==> src/rtl/sb_config_loader.sv <==
// Byte-serial configuration loader: assembles prog words for a row of switch
// boxes into a shadow bank, verifies the frame XOR, then commits atomically.
module sb_config_loader #(
  parameter int NUM_SB = 4,
  parameter int ADDR_W = 2
) (
  input  logic                   clk,
  input  logic                   rst,
  input  logic                   cfg_valid,
  output logic                   cfg_ready,
  input  logic [7:0]             cfg_data,
  output logic [32*NUM_SB-1:0]   prog_out,
  output logic                   cfg_done,
  output logic                   cfg_err,
  output logic                   busy
);

  typedef enum logic [2:0] {
    S_IDLE, S_ADDR, S_COUNT, S_DATA, S_CHECK, S_COMMIT
  } state_e;

  localparam logic [7:0] SYNC  = 8'hA5;
  localparam int         REM_W = ADDR_W + 1;

  state_e              state_q, state_d;
  logic [ADDR_W-1:0]   ptr_q, ptr_d;
  logic [REM_W-1:0]    rem_q, rem_d;
  logic [1:0]          lane_q, lane_d;
  logic [7:0]          xor_q, xor_d;
  logic [31:0]         shadow_q [NUM_SB];
  logic [31:0]         shadow_d [NUM_SB];
  logic [32*NUM_SB-1:0] prog_q, prog_d;
  logic                done_q, done_d;
  logic                err_q, err_d;

  logic       xfer;
  logic       restore;
  logic [1:0] lane_sel;
  logic [8:0] span;

  assign xfer     = cfg_valid && cfg_ready;
  // Byte 0 of a word lands in the top lane, so the lane index is inverted.
  assign lane_sel = ~lane_q;
  assign span     = 9'(ptr_q) + 9'(cfg_data);

  // NOTE: every variable gets a default before the case so no path leaves it
  // unassigned; otherwise synthesis would infer a latch to hold the old value.
  always_comb begin
    state_d  = state_q;
    ptr_d    = ptr_q;
    rem_d    = rem_q;
    lane_d   = lane_q;
    xor_d    = xor_q;
    shadow_d = shadow_q;
    prog_d   = prog_q;
    done_d   = 1'b0;
    err_d    = 1'b0;
    restore  = 1'b0;

    case (state_q)
      S_IDLE: begin
        if (xfer && cfg_data == SYNC) state_d = S_ADDR;
      end
      S_ADDR: begin
        if (xfer) begin
          if (cfg_data >= 8'(NUM_SB)) begin
            err_d   = 1'b1;
            restore = 1'b1;
            state_d = S_IDLE;
          end else begin
            ptr_d   = cfg_data[ADDR_W-1:0];
            xor_d   = cfg_data;
            state_d = S_COUNT;
          end
        end
      end
      S_COUNT: begin
        if (xfer) begin
          xor_d = xor_q ^ cfg_data;
          if (cfg_data == 8'd0 || span > 9'(NUM_SB)) begin
            err_d   = 1'b1;
            restore = 1'b1;
            state_d = S_IDLE;
          end else begin
            rem_d   = cfg_data[REM_W-1:0];
            lane_d  = 2'd0;
            state_d = S_DATA;
          end
        end
      end
      S_DATA: begin
        if (xfer) begin
          xor_d = xor_q ^ cfg_data;
          shadow_d[ptr_q][{lane_sel, 3'b000} +: 8] = cfg_data;
          lane_d = lane_q + 2'd1;
          if (lane_q == 2'd3) begin
            ptr_d = ptr_q + ADDR_W'(1);
            rem_d = rem_q - REM_W'(1);
            if (rem_q == REM_W'(1)) state_d = S_CHECK;
          end
        end
      end
      S_CHECK: begin
        if (xfer) begin
          if (cfg_data == xor_q) begin
            state_d = S_COMMIT;
          end else begin
            err_d   = 1'b1;
            restore = 1'b1;
            state_d = S_IDLE;
          end
        end
      end
      S_COMMIT: begin
        for (int i = 0; i < NUM_SB; i++) prog_d[32*i +: 32] = shadow_q[i];
        done_d  = 1'b1;
        state_d = S_IDLE;
      end
      default: state_d = S_IDLE;
    endcase

    // A rejected frame must not leave words behind for the next commit.
    if (restore) begin
      for (int i = 0; i < NUM_SB; i++) shadow_d[i] = prog_q[32*i +: 32];
    end
  end

  // NOTE: the shadow bank is reset explicitly; it is committed as a whole, so
  // any word left undefined would reach prog_out on the first partial frame.
  always_ff @(posedge clk) begin
    if (rst) begin
      state_q <= S_IDLE;
      ptr_q   <= '0;
      rem_q   <= '0;
      lane_q  <= '0;
      xor_q   <= '0;
      for (int i = 0; i < NUM_SB; i++) shadow_q[i] <= '0;
      prog_q  <= '0;
      done_q  <= 1'b0;
      err_q   <= 1'b0;
    end else begin
      state_q  <= state_d;
      ptr_q    <= ptr_d;
      rem_q    <= rem_d;
      lane_q   <= lane_d;
      xor_q    <= xor_d;
      shadow_q <= shadow_d;
      prog_q   <= prog_d;
      done_q   <= done_d;
      err_q    <= err_d;
    end
  end

  assign prog_out  = prog_q;
  assign cfg_done  = done_q;
  assign cfg_err   = err_q;
  assign busy      = (state_q != S_IDLE);
  assign cfg_ready = (state_q != S_COMMIT);

endmodule

==> config.mk <==
export PLATFORM = asap7
export DESIGN_NAME = sb_config_loader
export DESIGN_NICKNAME = d
export VERILOG_FILES = /design/src/rtl/sb_config_loader.sv
export SDC_FILE = /design/constraint.sdc
export NUM_CORES = 1
export LEC_CHECK = 0
export ABC_AREA = 1
export BUFFER_PORTS_ARGS = -buffer_cell BUFx2_ASAP7_75t_R
export CAP_MARGIN = 25
export CORE_UTILIZATION = 50
export CORNER = TC
export CTS_CLUSTER_SIZE = 20
export DETAILED_ROUTE_END_ITERATION = 10
export HOLD_SLACK_MARGIN = 8.0
export MAX_ROUTING_LAYER = M5
export PLACE_DENSITY = 0.7
export SYNTH_ARGS = -nofsm -noshare
export SYNTH_HDL_FRONTEND = slang
export SYNTH_SLANG_ARGS = --single-unit
==> constraint.sdc <==
# times in ps, capacitances in fF
create_clock -name clk -period 392 [get_ports clk]
set_clock_uncertainty 5 [all_clocks]
set_input_delay 39.2 -clock clk [delete_from_list [all_inputs] [get_ports clk]]
set_output_delay 39.2 -clock clk [all_outputs]
set_load 2 [all_outputs]
==> out/results.tsv, run 1 <==
metric	value	unit
cp_max_fo	130	
vias_per_cell	7.45	
tightest_slew	218	ps
ant_nets	0	
ys_seq_area_frac	0.349	
grt_overflow	0	
routedWlPerCell	2.39	um
rsz0062_at_grt	true	
final_max_slew_viol_count	0	
power.density	13600	mW/mm^2
drive_above_1_share	0.269	
status	finished clean	
synth_top_area_cell	DFFHQNx1	
dp_hpwl	3.36	mm
synthesis.nets	1916	
criticalPathCategory	reg -> out	
async_flop_share	0	
die_x	23.5	um
vias	16016	
syn_avg_cell_area	0.121	sq um
cts_tree	built	
timing.final.crit_share	0.978	
first_global_vias	14735	
rows	79	
dieArea	551	sq um
drt_iter0_drc	273	
gp_congestion	0.599	
grt_pass1_wl	7.92	mm
hold_path_class	in -> reg	
postSynthCellCount	1905	
start_util	0.504	
netlist_area	231	sq um
nFillCells	2411	
antennaDiodeCount	0	
core_region_area	457	sq um
cts-buffers-inserted	18	
ys_seq_elements	276	
final.min_clock_period	383	ps
synth_cell_types	35	
first_pass_iters	4	
grt_max_degree	131	
drc_errors	0	
cp.required	348	ps
clkLatencyLatePin	88	ps
leakagePower	244	nW
placed_cells	2115	
clock_sinks	276	
cts_buffer_depth	3	
synthFlopType	DFFHQNx1	
port_buffers	142	
setup_tns	0	ps
ioPinCount	143	
clk_pin_slew_worst_paths	16	ps
critPathCaptureType	primary output	
instances_no_fill	2150	
wirelength	5.14	mm
drv_cap	0	
htreeDepth	1	
fin_hold_ws	14.0	ps
synth_commonest_cells	425 x NAND2x1, 295 x INVx1, 276 x DFFHQNx1, 275 x OA21x2, 156 x AOI21x1	
slew_headroom	0.319	
grt_util_all_layers	0.143	
finalNetCount	1999	
critical_path.startpoint_type	register	
cp.arrival	339	ps
setup_viol	0	
finalHoldViolCount	0	
synth_most_common_cell	NAND2x1	
yosys-top-cells-area	DFFHQNx1 35%, NAND2x1 16%, OA21x2 12%	
syn2layout_area_growth	7.02	%
die_y	23.5	um
total_power	3.35	mW
synth_top_area_frac	0.349	
cts-root-buf	BUFx8	
ir_drop	5.67	mV
clock.fmax	2610	MHz
ys.warnings.count	1	
## sequential cells by signal, indices dropped and copies added (netlist names)
signal	cells
cfg_done	1
cfg_err	1
lane_q	2
prog_out	128
ptr_q	2
rem_q	3
shadow_q	128
state_q	3
xor_q	8
## repair_timing
action,CTS,global route
setup buffers,2,1
endpoints found under the hold margin,37,0
endpoints found under the setup margin,9,30
hold buffers,8,0
pin swaps,0,0
gates resized for setup,4,1
## power by group
part	internal, mW	switching [mW]	total, mW	leakage, nW
Combinational	0.541	0.972	1.51	173
Sequential	1.15	0.0652	1.22	61.1
Clock	0.318	0.302	0.620	9.52
Total	2.01	1.34	3.35	244
## final cells by class
type | count | area (sq um) | share of cell area
clock buffers | 21 | 5.85 | 0.0237
flip-flops and latches | 276 | 80.5 | 0.326
inverters | 306 | 13.6 | 0.0553
multi-input cells | 1180 | 124 | 0.502
clock inverters | 3 | 0.496 | 0.00201
well taps | 158 | 4.61 | 0.0187
repair buffers | 206 | 17.8 | 0.0720
## per-layer routing
metal | part of all wire | global-route usage | wire [um] | vias up
M7 | 0 | - | 0 | -
M6 | 0 | - | 0 | 0
M5 | 0.021 | 0.0145 | 107 | 0
M4 | 0.090 | 0.0218 | 460 | 103
M3 | 0.49 | 0.228 | 2520 | 811
M2 | 0.40 | 0.267 | 2050 | 8886
M1 | - | - | - | 6216
## placed cells by master, fill, tap and decap left out, types with 2 or more instances in the layout
cell	Yosys	routed
BUFx16f	0	16
AND4x1	6	6
AND2x2	4	4
XNOR2x1	2	2
BUFx24	0	2
NAND3x1	127	127
NOR2x2	2	2
AND5x1	5	5
INVx1	295	293
AOI21x1	156	156
OA21x2	275	275
NOR3x1	4	4
XOR2x2	4	4
INVx3	1	2
BUFx8	0	3
INVx2	10	10
NAND2x1	425	425
INVx4	0	2
OR4x1	60	60
AND3x4	2	2
DFFHQNx1	276	274
OAI21x1	9	9
BUFx6f	16	15
OR3x1	29	29
AO21x1	16	16
AND3x1	14	14
BUFx3	16	37
DFFHQNx2	0	2
NOR2x1	32	32
BUFx2	99	150
BUFx10	0	3
## path summary, 6_finish.rpt
| kind | start | to | slack, ps | depth (start not counted) |
|---|---|---|---|---|
| setup / recovery | state_q[2] | cfg_ready | 9 | 5 |
| hold / removal | cfg_data[0] | xor_q[0] | 14 | 4 |
| setup reg to reg | state_q[2] | shadow_q[81] | 17 | 12 |
| hold reg to reg | shadow_q[125] | prog_out[29] | 59 | 2 |
## cells by family after synthesis
family,after synthesis,share of synthesized area
XOR/XNOR,8,0.00575
AND/OR/NAND/NOR,713,0.318
flip-flops,276,0.349
AO/OA/AOI/OAI,459,0.213
buffers and inverters,449,0.114
## stage by stage
stage               setup slack (ps)  instance area (sq um)   util
floorplan                       66.9                    231      -
global placement                14.0                    239  0.523
detailed placement              7.87                    239  0.523
CTS                             16.7                    247  0.540
global route                  -0.452                    247  0.540
finish                          8.81                    247  0.540
## critical path, stage by stage (launching register included)
cell and delay, ps:
DFFHQNx2 67, INVx2 20, AND3x2 38, BUFx24 38
INVx4 25, BUFx2 30
Power figures use the tool's default switching activity.
==> inputs of run 2 (changes only) <==
--- a/config.mk
+++ b/config.mk
@@ -8,13 +8,13 @@
 export ABC_AREA = 1
 export BUFFER_PORTS_ARGS = -buffer_cell BUFx2_ASAP7_75t_R
 export CAP_MARGIN = 25
-export CORE_UTILIZATION = 50
+export CORE_UTILIZATION = 60
 export CORNER = TC
 export CTS_CLUSTER_SIZE = 20
 export DETAILED_ROUTE_END_ITERATION = 10
 export HOLD_SLACK_MARGIN = 8.0
 export MAX_ROUTING_LAYER = M5
-export PLACE_DENSITY = 0.7
+export PLACE_DENSITY = 0.82
 export SYNTH_ARGS = -nofsm -noshare
 export SYNTH_HDL_FRONTEND = slang
 export SYNTH_SLANG_ARGS = --single-unit
==> out/results.tsv, run 2 (synthesis gave the netlist of run 1 again) <==
metric	value	unit
drive_above_1_share	0.302	
grt_util_all_layers	0.170	
dp_slack	3.33	ps
drt_iter0_drc	309	
cp.buffers_inverters	2	
drc_errors	0	
dieArea	467	sq um
final_util	0.661	
first_pass_iters	6	
core_region_area	380	sq um
criticalPathCategory	reg -> reg	
htreeDepth	2	
dp_hpwl	3.26	mm
hold_path_class	in -> reg	
rsz0062_at_grt	true	
critPathCaptureType	register	
port_buffers	142	
cp.arrival	499	ps
cp.required	459	ps
finalNetCount	2023	
placed_cells	2095	
setup_viol	36	
ir_drop	4.82	mV
crit_chain	BUFx3 > NOR2x2 > NAND2x2 > NOR2x1 > NAND2x1 > OAI21x1 > AOI21x1 > BUFx24 > NAND2x2 > NAND2x1 > AOI21x1	
gp_congestion	0.618	
setup_ws	-40.0	ps
total_power	3.51	mW
drv_cap	0	
leakagePower	249	nW
final.min_clock_period	432	ps
instances_no_fill	2180	
routedWlPerCell	2.33	um
timing.final.crit_share	1.10	
violations	negative setup slack	
clock.fmax	2310	MHz
start_util	0.607	
wirelength	5.09	mm
mostFrequentLayoutCell	NAND2x1	
clk_pin_slew_worst_paths	15	ps
final_max_slew_viol_count	0	
final_cell_mix	396 x NAND2x1, 291 x INVx1, 275 x OA21x2	
cts_tree	built	
tightest_slew	299	ps
critical_path.startpoint_type	register	
grt_pass1_wl	7.85	mm
syn2layout_area_growth	8.95	%
die_x	21.6	um
clock_sinks	276	
cts-root-buf	BUFx4	
grt_max_degree	130	
finalHoldViolCount	0	
ioPinCount	143	
crit_path_max_incr_delay	76	ps
clkLatencyLatePin	97	ps
grt_overflow	0	
vias_per_cell	7.51	
power.density	14000	mW/mm^2
cpMaxStageDelayCell	DFFHQNx2	
ant_nets	0	
critPathTopFamily	simple AND/OR/NAND/NOR gates	
status	finished, violations left	
setup_tns	-918	ps
cts-buffers-inserted	35	
vias	16374	
antennaDiodeCount	0	
slew_headroom	0.0655	
die_y	21.6	um
rows	72	
first_global_vias	15067	
cts_buffer_depth	3	
cp_max_fo	61	
run 2: cell count changes in the layout (fill, tap and decap cells not counted), sizes merged:
| cell | change |
|---|---|
| INV | -1 |
| BUF | +46 |
| CKINVDC | -1 |
run 2: final timing paths:
check / start / to / slack (ps) / cells after the start
setup / recovery: state_q[2] / shadow_q[39] / -40 / 11
hold / removal: cfg_data[2] / xor_q[2] / 13 / 5
setup reg to reg: state_q[2] / shadow_q[39] / -40 / 11
hold reg to reg: shadow_q[31] / prog_out[127] / 60 / 2
run 2: power breakdown:
group / internal, mW / leakage [nW] / switching, mW
logic: 0.598 / 177 / 0.996
registers: 1.15 / 61.1 / 0.0690
clock network: 0.391 / 10.9 / 0.303
run 2: area by class of cell:
class,instances,area (sq um)
sequential,276,80.5
clock buffer,60,8.40
fill,1973,129
tap,144,4.20
timing repair buffer,213,18.6
inverter,306,13.7
clock inverter,1,0.0729
multi-input combinational,1180,126
run 2: routing by layer:
layer / wire length (um) / track usage
M2: 1870 / 0.311
M3: 2470 / 0.268
M4: 617 / 0.0309
M5: 122 / 0.0231
M6: 0 / -
M7: 0 / -
run 2: stage by stage:
step / hold WS (ps) / cell area [sq um]
after detailed placement: 55.9 / 239
after global routing: 8.79 / 251
final: 13.2 / 251
after global placement: 55.7 / 239
after floorplan: 61.8 / 231
after CTS: 9.37 / 248
run 2: repair_timing:
action,in CTS,in global routing
hold buffers,10,0
setup endpoints to repair,17,104
gates resized for setup,3,37
pin swaps,0,28
endpoints found under the hold margin,18,0
cloned,0,1
setup buffers,0,13
run 2: worst register-to-register path: cells and delay by family (launching register included):
kind,cells,stage delay (ps)
AOI/OAI and AO/OA,3,52
buffers and inverters,2,65
DFF,1,76
and+or+nand+nor,6,211
==> inputs of run 3 (changes only) <==
--- a/config.mk
+++ b/config.mk
@@ -8,11 +8,13 @@
 export ABC_AREA = 1
 export BUFFER_PORTS_ARGS = -buffer_cell BUFx2_ASAP7_75t_R
 export CAP_MARGIN = 25
+export CORE_ASPECT_RATIO = 0.6
 export CORE_UTILIZATION = 60
 export CORNER = TC
 export CTS_CLUSTER_SIZE = 20
 export DETAILED_ROUTE_END_ITERATION = 10
-export HOLD_SLACK_MARGIN = 8.0
+export GPL_TIMING_DRIVEN = 0
+export HOLD_SLACK_MARGIN = 2.0
 export MAX_ROUTING_LAYER = M5
 export PLACE_DENSITY = 0.82
 export SYNTH_ARGS = -nofsm -noshare
==> out/results.tsv, run 3 (synthesis gave the netlist of run 1 again) <==
metric	value	unit
status	finished clean	
internal_power	1.99	mW
min_path_cells	4	
p_switching	1.37	mW
cts_buffer_depth	3	
regToRegSetupSlack	21	ps
drt_iter0_drc	361	
finalNetCount	2075	
pwr-share-seq	0.361	
ir_drop	4.72	mV
mostFrequentLayoutCell	NAND2x1	
cts_tree	built	
pwr-share-comb	0.473	
hold_start	cfg_data[0]	
instances_no_fill	2201	
dp_hpwl	3.98	mm
htreeDepth	1	
route.m4.wl	745	um
first_global_vias	15147	
rows	55	
die_x	27.3	um
p_clk_frac	0.165	
clock.fmax	2680	MHz
wirelength	5.45	mm
vias	16954	
dieArea	469	sq um
cp.required	348	ps
final.min_clock_period	373	ps
cts-root-buf	BUFx8	
cp.arrival	329	ps
placed_cells	2180	
wl_m3	2.44	mm
r2r-end	shadow_q[71]	
grt_util_all_layers	0.178	
cts-buffers-inserted	17	
setup_viol	0	
antennaDiodeCount	0	
final_cell_mix	425 x NAND2x1, 295 x INVx1, 275 x OA21x2, 275 x DFFHQNx1, 238 x BUFx2	
leakagePower	248	nW
min_to	xor_q[0]	
finalHoldViolCount	0	
die_y	17.2	um
total_power	3.37	mW
start_util	0.615	
drive_above_1_share	0.293	
m2Wirelength	2.14	mm
drv_cap	0	
final_max_slew_viol_count	0	
drc_errors	0	
timing.final.crit_share	0.952	
tightest_slew	133	ps
power.density	13500	mW/mm^2
core_region_area	375	sq um
p_sw_frac	0.408	
cp_max_fo	19	
rsz0062_at_grt	false	
grt_max_degree	21	
critPathCaptureType	primary output	
clkLatencyLatePin	87	ps
criticalPathCategory	reg -> out	
setup_tns	0	ps
grt_overflow	0	
critical_path.startpoint_type	register	
port_buffers	137	
ioPinCount	143	
syn2layout_area_growth	8.39	%
routedWlPerCell	2.48	um
startpoint	state_q[2]	
first_pass_iters	4	
clock_sinks	276	
gp_congestion	0.685	
ff2ff_path_depth	11	
grt_pass1_wl	8.21	mm
clk_pin_slew_worst_paths	17	ps
timing.rr.start	state_q[1]	
vias_per_cell	7.70	
slew_headroom	0.584	
hold_path_class	in -> reg	
ant_nets	0	
-- run 3: cell count changes in the layout (fill, tap and decap cells not counted), sizes merged --
cell  before  now
BUF      273  300
-- run 3: through the flow --
step / setup WS (ps) / utilization / hold slack, ps / cell area [sq um]
2_1_floorplan: 66.9 / - / 61.8 / 231
3_3_place_gp: 36.6 / 0.652 / 62.9 / 245
3_5_place_dp: 32.3 / 0.652 / 64.7 / 245
4_1_cts: 1.49 / 0.666 / 3.25 / 250
5_1_grt: 7.33 / 0.666 / 2.53 / 250
6_report: 19.0 / 0.666 / 4.24 / 250
-- run 3: power by group through the flow --
stage                     Combinational [mW]  Sequential (mW)  Clock, mW
after CTS                               1.58             1.22      0.555
after global placement                  1.55             1.25          0
after floorplan                         1.36             1.24          0
after detailed placement                1.57             1.25          0
final                                   1.59             1.22      0.556
after global routing                    1.66             1.22      0.580
-- run 3: worst max path at each step --
stage	depth (start not counted)	to
after global routing	6	cfg_ready
after CTS	7	cfg_ready
final	6	cfg_ready
after global placement	11	shadow_q[58]
after detailed placement	11	shadow_q[58]
after floorplan	11	shadow_q[58]
-- run 3: area by class of cell --
class / instances / area, sq um
fillers: 2010 / 125
well taps: 138 / 4.02
multi-input cells: 1180 / 124
plain buffers: 142 / 12.6
inverters: 306 / 13.6
clock inverters: 1 / 0.0729
clock buffers: 17 / 5.02
repair buffers: 141 / 10.3
flip-flops and latches: 276 / 80.5
-- run 3: worst max-delay path, stage by stage (launching register included) --
cell and delay, ps:
DFFHQNx1 53, BUFx6f 26, INVx2 15, AND3x2 38, INVx1 16, BUFx2 46
BUFx2 38
-- run 3: routing by layer --
layer | track usage | vias to the layer above | share of wire
M5 | 0.0202 | 0 | 0.023
M4 | 0.0385 | 155 | 0.14
M1 | - | 6365 | -
M6 | - | 0 | 0
M7 | - | - | 0
M2 | 0.354 | 9188 | 0.39
M3 | 0.257 | 1246 | 0.45
-- run 3: repair_timing --
item | in CTS | in global routing
setup buffers | 1 | 0
endpoints found under the setup margin | 1 | 1
gates resized for setup | 1 | 0
hold endpoints to repair | 7 | 0
hold buffers | 3 | 0
